[src/rtl/l1i_pkg.sv]
// Shared widths, FSM states and the miss-entry layout for the L1I refill path.
// Pure declarations; no logic or latency of its own.
// Not applicable: no handshakes live here.
package l1i_pkg;

  localparam int ADDR_W         = 64;
  localparam int LINE_W         = 512;
  localparam int OFFSET_W       = 6;
  localparam int BEAT_W         = 64;
  localparam int PID_W          = 20;
  localparam int TID_W          = 16;
  localparam int MAJOR_W        = 64;
  localparam int QUEUE_DEPTH    = 4;
  localparam int BEATS_PER_LINE = LINE_W / BEAT_W;
  localparam int BEAT_CNT_W     = $clog2(BEATS_PER_LINE);
  localparam int QPTR_W         = $clog2(QUEUE_DEPTH);

  localparam logic [ADDR_W-1:0] LINE_MASK = ~((ADDR_W'(1) << OFFSET_W) - ADDR_W'(1));

  typedef enum logic [1:0] {
    IDLE,
    REQ,
    RESP,
    UPDATE
  } fsm_state_e;

  typedef struct packed {
    logic [ADDR_W-1:0]  lineAddr;
    logic [PID_W-1:0]   pid;
    logic [TID_W-1:0]   tid;
    logic [MAJOR_W-1:0] majorId;
  } miss_entry_t;

  // Clears the byte offset so every address names a whole cache line.
  function automatic logic [ADDR_W-1:0] line_align(input logic [ADDR_W-1:0] addr);
    return addr & LINE_MASK;
  endfunction

endpackage

[src/rtl/l1i_miss_queue.sv]
// Circular miss FIFO with a parallel line-address lookup across all live entries.
// Push/pop take effect on the clock edge; match/head/full/empty reflect registered state.
// A push while full is ignored unless a pop frees the slot on the same edge.
module l1i_miss_queue
  import l1i_pkg::*;
(
  input  logic               clock_i,
  input  logic               reset_i,
  input  logic               push_i,
  input  miss_entry_t        push_entry_i,
  input  logic               pop_i,
  input  logic [ADDR_W-1:0]  lookup_addr_i,
  output logic               full_o,
  output logic               empty_o,
  output logic               match_o,
  output miss_entry_t        head_o
);

  miss_entry_t         entries_q [QUEUE_DEPTH];
  logic [QPTR_W-1:0]   head_q, head_d;
  logic [QPTR_W-1:0]   tail_q, tail_d;
  logic [QPTR_W:0]     count_q, count_d;
  logic                do_push, do_pop;

  assign full_o  = (count_q == (QPTR_W+1)'(QUEUE_DEPTH));
  assign empty_o = (count_q == '0);
  assign head_o  = entries_q[head_q];
  assign do_pop  = pop_i && !empty_o;
  assign do_push = push_i && (!full_o || do_pop);

  // Pointer and occupancy bookkeeping; a simultaneous push and pop leaves count unchanged.
  always_comb begin
    head_d  = head_q + QPTR_W'(do_pop);
    tail_d  = tail_q + QPTR_W'(do_push);
    count_d = count_q + {{QPTR_W{1'b0}}, do_push} - {{QPTR_W{1'b0}}, do_pop};
  end

  // An entry is live when its distance from head is below count; only live entries can match.
  always_comb begin
    match_o = 1'b0;
    for (int i = 0; i < QUEUE_DEPTH; i++) begin
      if (({1'b0, QPTR_W'(i) - head_q} < count_q) &&
          (entries_q[i].lineAddr == lookup_addr_i)) begin
        match_o = 1'b1;
      end
    end
  end

  // Pointer and count registers.
  always_ff @(posedge clock_i) begin
    if (reset_i) begin
      head_q  <= '0;
      tail_q  <= '0;
      count_q <= '0;
    end else begin
      head_q  <= head_d;
      tail_q  <= tail_d;
      count_q <= count_d;
    end
  end

  // Entry storage; contents are only meaningful while covered by head/count.
  always_ff @(posedge clock_i) begin
    if (do_push) begin
      entries_q[tail_q] <= push_entry_i;
    end
  end

endmodule

[src/rtl/l1i_miss_handler.sv]
// Queues L1I line misses (merging duplicates), fetches each line in 8 beats, and fills the L1I.
// Minimum latency: miss edge -> request 2 cycles later; 8 beats later -> one-cycle update.
// Request held until memReqReady_i; beats accepted only while memRespValid_i; misses dropped when full.
module l1i_miss_handler
  import l1i_pkg::*;
(
  input  logic                clock_i,
  input  logic                reset_i,
  input  logic                cacheMiss_i,
  input  logic [ADDR_W-1:0]   missedAddress_i,
  input  logic [MAJOR_W-1:0]  missedInstMajorId_i,
  input  logic [PID_W-1:0]    missedPid_i,
  input  logic [TID_W-1:0]    missedTid_i,
  output logic                memReqValid_o,
  input  logic                memReqReady_i,
  output logic [ADDR_W-1:0]   memReqAddress_o,
  input  logic                memRespValid_i,
  input  logic [BEAT_W-1:0]   memRespData_i,
  output logic                cacheUpdate_o,
  output logic [ADDR_W-1:0]   cacheUpdateAddress_o,
  output logic [LINE_W-1:0]   cacheUpdateLine_o,
  output logic [PID_W-1:0]    cacheUpdatePid_o,
  output logic [TID_W-1:0]    cacheUpdateTid_o,
  output logic                missQueueFull_o,
  output logic                missDropped_o
);

  fsm_state_e              state_q, state_d;
  logic [BEAT_CNT_W-1:0]   beat_q, beat_d;
  logic [LINE_W-1:0]       line_q, line_d;
  logic [ADDR_W-1:0]       req_addr_q, req_addr_d;
  logic [ADDR_W-1:0]       upd_addr_q, upd_addr_d;
  logic [LINE_W-1:0]       upd_line_q, upd_line_d;
  logic [PID_W-1:0]        upd_pid_q, upd_pid_d;
  logic [TID_W-1:0]        upd_tid_q, upd_tid_d;
  logic                    dropped_q, dropped_d;

  logic                    q_push, q_pop, q_full, q_empty, q_match;
  miss_entry_t             q_head, new_entry;
  logic                    unused_major;

  assign new_entry = '{lineAddr: line_align(missedAddress_i), pid: missedPid_i,
                       tid: missedTid_i, majorId: missedInstMajorId_i};

  // The head is popped only at the end of UPDATE, so a re-miss to the in-flight line merges.
  assign q_pop     = (state_q == UPDATE);
  assign q_push    = cacheMiss_i && !q_match;
  assign dropped_d = cacheMiss_i && !q_match && q_full && !q_pop;

  // The major ID travels with the entry but nothing downstream consumes it yet.
  assign unused_major = ^q_head.majorId;

  l1i_miss_queue u_queue (
    .clock_i       (clock_i),
    .reset_i       (reset_i),
    .push_i        (q_push),
    .push_entry_i  (new_entry),
    .pop_i         (q_pop),
    .lookup_addr_i (new_entry.lineAddr),
    .full_o        (q_full),
    .empty_o       (q_empty),
    .match_o       (q_match),
    .head_o        (q_head)
  );

  // Next-state and datapath: request the head, collect beats MSB-first, latch the fill on the last beat.
  always_comb begin
    state_d    = state_q;
    beat_d     = beat_q;
    line_d     = line_q;
    req_addr_d = req_addr_q;
    upd_addr_d = upd_addr_q;
    upd_line_d = upd_line_q;
    upd_pid_d  = upd_pid_q;
    upd_tid_d  = upd_tid_q;
    case (state_q)
      IDLE: begin
        if (!q_empty) begin
          req_addr_d = q_head.lineAddr;
          state_d    = REQ;
        end
      end
      REQ: begin
        if (memReqReady_i) begin
          beat_d  = '0;
          state_d = RESP;
        end
      end
      RESP: begin
        if (memRespValid_i) begin
          for (int b = 0; b < BEATS_PER_LINE; b++) begin
            if (beat_q == BEAT_CNT_W'(b)) begin
              line_d[LINE_W-1-b*BEAT_W -: BEAT_W] = memRespData_i;
            end
          end
          beat_d = beat_q + 1'b1;
          if (beat_q == BEAT_CNT_W'(BEATS_PER_LINE-1)) begin
            upd_line_d = line_d;
            upd_addr_d = req_addr_q;
            upd_pid_d  = q_head.pid;
            upd_tid_d  = q_head.tid;
            state_d    = UPDATE;
          end
        end
      end
      UPDATE:  state_d = IDLE;
      default: state_d = IDLE;
    endcase
  end

  // State and datapath registers; reset discards any partially collected line.
  always_ff @(posedge clock_i) begin
    if (reset_i) begin
      state_q    <= IDLE;
      beat_q     <= '0;
      line_q     <= '0;
      req_addr_q <= '0;
      upd_addr_q <= '0;
      upd_line_q <= '0;
      upd_pid_q  <= '0;
      upd_tid_q  <= '0;
      dropped_q  <= 1'b0;
    end else begin
      state_q    <= state_d;
      beat_q     <= beat_d;
      line_q     <= line_d;
      req_addr_q <= req_addr_d;
      upd_addr_q <= upd_addr_d;
      upd_line_q <= upd_line_d;
      upd_pid_q  <= upd_pid_d;
      upd_tid_q  <= upd_tid_d;
      dropped_q  <= dropped_d;
    end
  end

  assign memReqValid_o        = (state_q == REQ);
  assign memReqAddress_o      = req_addr_q;
  assign cacheUpdate_o        = (state_q == UPDATE);
  assign cacheUpdateAddress_o = upd_addr_q;
  assign cacheUpdateLine_o    = upd_line_q;
  assign cacheUpdatePid_o     = upd_pid_q;
  assign cacheUpdateTid_o     = upd_tid_q;
  assign missQueueFull_o      = q_full;
  assign missDropped_o        = dropped_q;

endmodule

[config.mk]
export PLATFORM = asap7
export DESIGN_NAME = l1i_miss_handler
export DESIGN_NICKNAME = d
export VERILOG_FILES = /design/src/rtl/l1i_pkg.sv /design/src/rtl/l1i_miss_queue.sv /design/src/rtl/l1i_miss_handler.sv
export SDC_FILE = /design/constraint.sdc
export NUM_CORES = 2
export LEC_CHECK = 0
export BUFFER_PORTS_ARGS = -buffer_cell BUFx2_ASAP7_75t_R
export CAP_MARGIN = 20
export CORE_ASPECT_RATIO = 1.5
export CORE_MARGIN = 2
export CORE_UTILIZATION = 30
export CORNER = TC
export CTS_CLUSTER_SIZE = 16
export DETAILED_ROUTE_END_ITERATION = 12
export HOLD_SLACK_MARGIN = 6.0
export PLACE_DENSITY = 0.57
export SLEW_MARGIN = 20
export SYNTH_ARGS = -nofsm -noshare
export SYNTH_HDL_FRONTEND = slang
export SYNTH_SLANG_ARGS = --single-unit
[constraint.sdc]
# times in ps, capacitances in fF
create_clock -name clock_i -period 1058 [get_ports clock_i]
set_clock_uncertainty 15 [all_clocks]
set_input_delay 158.7 -clock clock_i [delete_from_list [all_inputs] [get_ports clock_i]]
set_output_delay 158.7 -clock clock_i [all_outputs]
set_load 10 [all_outputs]
* Word-level counts from Yosys, hierarchy flattened
Memories as Yosys holds them, arrays and structs flattened. A register that Yosys moved wholly into a read port is not among the register bits.
Cells that the tools add are included.
** Cells by class
- Mux-type cells :: 23
- Reductions and logical operators :: 23
- Bitwise gates (word level) :: 1
- Order comparisons :: 4
- Add/sub/neg operators :: 9
- Equal/unequal tests :: 19
** Operator list (count)
- $mux W64 :: 8
- $eq A64 B64 Y1 :: 4
- $eq A3 B3 Y1 const B :: 5
- $lt A2 B3 Y1 :: 4
- $mux W2 :: 5
- $logic_and A1 B1 Y1 :: 9
- $pmux W2 S4 :: 1
- $eq A3 B2 Y1 const B :: 2
- $logic_not A3 Y1 :: 2
- $mux W1 :: 6
- $mux W3 :: 2
- $ne A2 B2 Y1 const B :: 3
- $pmux W3 S2 :: 1
- $reduce_and A3 Y1 :: 2
- $add A2 B1 Y2 :: 2
- $eq A2 B2 Y1 const B :: 2
- $logic_not A1 Y1 :: 4
- $reduce_and A2 Y1 :: 2
- $reduce_and A4 Y1 :: 1
- $sub A1 B2 Y2 const A :: 2
- $sub A2 B2 Y2 const A :: 2
- $add A3 B1 Y3 :: 1
- $add A3 B1 Y3 const B :: 1
- $eq A3 B1 Y1 const B :: 1
- 7 further kinds :: 7
** Storage, ports and cells
- Output and inout port bits :: 680
- Flip-flop bits (word level) :: 1201
- Memories :: 1
- Logic and storage cells :: 92
- Memory bits (writable) :: 632
** Memories
- u_queue.entries_q :: depth 4, width 158, rd ports 5, clocked after memory_dff 1, wr ports 1, line l1i_miss_queue.sv:19 : miss_entry_t entries_q [QUEUE_DEPTH];

* Logic depth before layout (Yosys ltp)
- Word-level depth :: 12
- Depth in mapped cells :: 13

* Modules after synthesis
Synthesis repeated with hierarchy kept, for this count alone.
** Second synthesis, totals
- Cells, all modules :: 8497
- Area, all modules :: 1148.685 um^2
** By module, submodules not included
- l1i_miss_handler :: area an instance 656.873 um^2, sequential area each 329.508 um^2, cells each 4872, times used 1
- l1i_miss_queue :: area an instance 491.813 um^2, sequential area each 193.331 um^2, cells each 3625, times used 1

* Worst setup path before layout
Ideal clock, no wire load.
- Kind :: input to register
- From :: in missedAddress_i[17]
- To :: reg u_queue.count_q[2]
- Stages :: 13
- Data required time :: 1025.8 ps
- Setup time :: 17.2 ps
- Buffers on the path :: 3
- Arrival time :: 611.4 ps
- Slack :: 414.3 ps
- Path through :: BUFx3 > XOR2x2 > AND4x1 > AND5x1 > AND5x1 > AOI221x1 > BUFx6f > BUFx2 > AND4x1 > FAx1 > XNOR2x2 > XNOR2x2 > AND2x2
** Between the ends
- Longest elaborated chain between the ends :: 11
** RTL lines
- start: declaration :: line l1i_miss_handler.sv:10 : input logic [ADDR_W-1:0] missedAddress_i,
- $eq A64 B64 Y1 :: line l1i_miss_queue.sv:43 : (entries_q[i].lineAddr == lookup_addr_i)) begin
- $logic_and A1 B1 Y1 :: line l1i_miss_queue.sv:42 : if (({1'b0, QPTR_W'(i) - head_q} < count_q) &&
- $mux W1 (3 in a row) :: line l1i_miss_queue.sv:42
- $mux W1 (*) :: line l1i_miss_queue.sv:42
- $logic_not A1 Y1 (*) :: line l1i_miss_handler.sv:47 : assign q_push = cacheMiss_i && !q_match;
- $logic_and A1 B1 Y1 (*) :: line l1i_miss_handler.sv:47
- $logic_and A1 B1 Y1 (*) :: line l1i_miss_queue.sv:29 : assign do_push = push_i && (!full_o || do_pop);
- $add A3 B1 Y3 (*) :: line l1i_miss_queue.sv:35 : count_d = count_q + {{QPTR_W{1'b0}}, do_push} - {{QPTR_W{1'b0}}, do_pop};
- $sub A3 B1 Y3 (*) :: line l1i_miss_queue.sv:35
- end signal: assignment :: line l1i_miss_queue.sv:58 : count_q <= count_d;
- end: declaration :: line l1i_miss_queue.sv:22 : logic [QPTR_W:0] count_q, count_d;
Every way passes the cells marked *; elsewhere a longest branch is shown, timed or not.
A chain may end at the register's enable or synchronous reset.

* Final worst setup path
- From :: reg beat_q[2]
- To :: reg upd_pid_q[13], in the netlist cacheUpdatePid_o[13]
** Between the ends
- Longest elaborated chain between the ends :: 2
** RTL lines
- start: declaration :: line l1i_miss_handler.sv:29 : logic [BEAT_CNT_W-1:0] beat_q, beat_d;
- start signal: assignment :: line l1i_miss_handler.sv:125 : beat_q <= beat_d;
- $eq A3 B3 Y1 :: line l1i_miss_handler.sv:97 : if (beat_q == BEAT_CNT_W'(BEATS_PER_LINE-1)) begin
- $reduce_and A3 Y1 (no source line)
- end signal: assignment :: line l1i_miss_handler.sv:130 : upd_pid_q <= upd_pid_d;
- end: declaration :: line l1i_miss_handler.sv:34 : logic [PID_W-1:0] upd_pid_q, upd_pid_d;
No other way between the ends.

==> impl_metrics.tcl <==
set metrics [dict create \
    grtUsageTotal_pct 9.38 \
    detail_route.first_pass.iterations 5 \
    ys_seq_elements 1501 \
    cp_max_fo 78 \
    synth_flop_cell "DFFHQNx1" \
    drive_above_1_share_pct 31.6 \
    syn_area_sq_um 971 \
    fin_crit_ps 689 \
    seq_area_frac_synth_pct 45.1 \
    routed_wl_um 30600 \
    dpl.hpwl_um 20400 \
    grt_pass1_vias 59800 \
    critPathLaunchType "flop" \
    peakVddDrop_mv 2.01 \
    area_growth_pct 9.85 \
    critPathArrivalTime_ps 776 \
    drc_errors 0 \
    via_per_inst 8.36 \
    path_class "reg -> reg" \
    final_nets 7944 \
    drtIter0Drc 1801 \
    yosysTopAreaCell "DFFHQNx1" \
    start_util_pct 30.2 \
    syn_inst 7389 \
    crit_required_ps 1145 \
    wire_per_inst_um 3.65 \
    cts_num_sinks 1501 \
    grt_pass1_wl_um 42400 \
    synthArstFlopShare_pct 0 \
    insertion_delay_ps 115 \
    dieArea_sq_um 3720 \
    hp-class "reg -> reg" \
    antennaDiodeCount 0 \
    drv_cap 0 \
    synth_warnings 1 \
    rsz0062_at_grt "false" \
    place.gp.congestion 0.602 \
    io_pins 913 \
    clkTransAtPathRegs_ps 14 \
    hold_viol 0 \
    finalCritPeriodShare_pct 65.1 \
    htree_levels 3 \
    wl_m2_um 11000 \
    ys_types 31 \
    outcome "completed" \
    slew_violations 0 \
    cts_max_path_buffers 3 \
    fp.dieW_um 50.5 \
    dp.cells 8222 \
    antenna_left 0 \
    slew-limit-headroom_pct 4.87 \
    ys_top_cells_by_count "DFFHQNx1 (1501), INVx1 (1254), OA211x2 (988)" \
    overflow 0 \
    synthTopCellsByArea "DFFHQNx1 (45%), OA211x2 (12%), NAND2x1 (6.4%)" \
    tns_ps 0 \
    fmax_ghz 1.45 \
    wl_m4_um 3650 \
    die_h_um 73.7 \
    cts_hold_buf 0 \
    end_kind "flop" \
    synth.most_common_cell "DFFHQNx1" \
    worst_pin_slew_ps 304 \
    cts_buffers 104 \
    setup_viol 0 \
    instances_no_fill 8383 \
    powerDensity_nw_per_um2 4750 \
    cts_setup_buffers 0 \
    cts_root_buf "BUFx16f" \
    rows 257 \
    cts_tree "done" \
    coreArea_sq_um 3220 \
    portBuffers 830 \
    power.leakage_nw 1030 \
    post_cts_resized 0 \
    syn_area_per_cell_sq_um 0.131 \
    grt_max_degree 186 \
    wl_m3_um 14700 \
    dr_total_vias 70100 \
    synth_top_area_share_pct 45.1 \
]
cells in the final DEF, fill, tap and decap left out, types with 38 or more instances in the layout:
cell type  instances
DFFHQNx1        1496
OR5x1            194
OR4x1             38
AOI211x1         258
XNOR2x2          108
OA211x2          988
AND4x1            46
INVx1           1250
AO21x1           439
AND3x1           645
OR3x1            103
NAND2x1          713
NOR2x1            70
OA21x2            70
BUFx2            851
BUFx24           126
XOR2x2           180
critical path: stages, from the launching register on:
cell and delay (ps):
DFFHQNx3 129, INVx4 91, AND2x2 103, BUFx10 55, BUFx24 30, BUFx24 66
OA211x2 61
path summary, 6_finish.rpt:
check	from	end	slack, ps	cells after the start
max	beat_q[2]	cacheUpdatePid_o[13]	369	6
min reg2reg	cacheUpdateLine_o[305]	cacheUpdateLine_o[305]	43	1
min	cacheUpdateLine_o[305]	cacheUpdateLine_o[305]	43	1
max reg2reg	beat_q[2]	cacheUpdatePid_o[13]	369	6
report_power, final:
| part | internal (mW) | switching (mW) |
|---|---|---|
| Combinational | 0.550 | 0.581 |
| Sequential | 2.10 | 0.175 |
| Clock | 1.03 | 0.630 |
sequential cells by signal, summed over array words and instances, names as in the netlist, 2 cells and up:
name	flops
u_queue.entries_q	376
u_queue.count_q	3
cacheUpdateAddress_o	58
cacheUpdateTid_o	16
cacheUpdatePid_o	20
state_q	2
memReqAddress_o	58
u_queue.tail_q	2
beat_q	3
u_queue.head_q	2
line_q	448
cacheUpdateLine_o	512
stage by stage:
stage	cell area [sq um]	hold slack, ps	util [%]	total power [mW]	setup slack (ps)
6_report	1070	43.1	33.1	5.07	369
5_1_grt	1070	44.6	33.1	5.19	336
3_3_place_gp	1010	43.4	31.2	3.43	344
2_1_floorplan	972	41.5	-	3.23	414
4_1_cts	1060	21.5	32.8	5.08	396
3_5_place_dp	1010	42.9	31.3	3.45	341
cells by family (layout without fill, tap and decap cells):
family                   after synthesis  in the layout  share of synthesized area [%]
AO/OA/AOI/OAI                       1764           1764                           21.3
XOR/XNOR                             288            288                           4.76
adder cells (fa/ha/maj)                1              1                         0.0210
buffers and inverters               1986           2326                           11.3
flip-flops                          1501           1501                           45.1
other                                  1             12                        0.00450
AND/OR/NAND/NOR                     1848           1848                           17.5
final cells by class:
type,count,area [sq um]
clock buffer,129,48.1
clock inverter,7,2.03
fill,14100,2150
inverter,1254,55.0
multi-input combinational,3901,423
sequential,1501,438
tap,643,18.7
tie,12,0.525
timing repair buffer,936,81.5
metal layers:
layer | up-vias | GRT usage, % | part of all wire, %
M2 | 39300 | 20.8 | 36
M4 | 574 | 3.40 | 12
M1 | 25400 | - | -
M7 | - | 0.129 | 0.18
M6 | 8 | 0 | 0.049
M3 | 4822 | 19.0 | 48
M5 | 20 | 2.31 | 3.8
No activity file was read; power rests on OpenSTA's default activity.
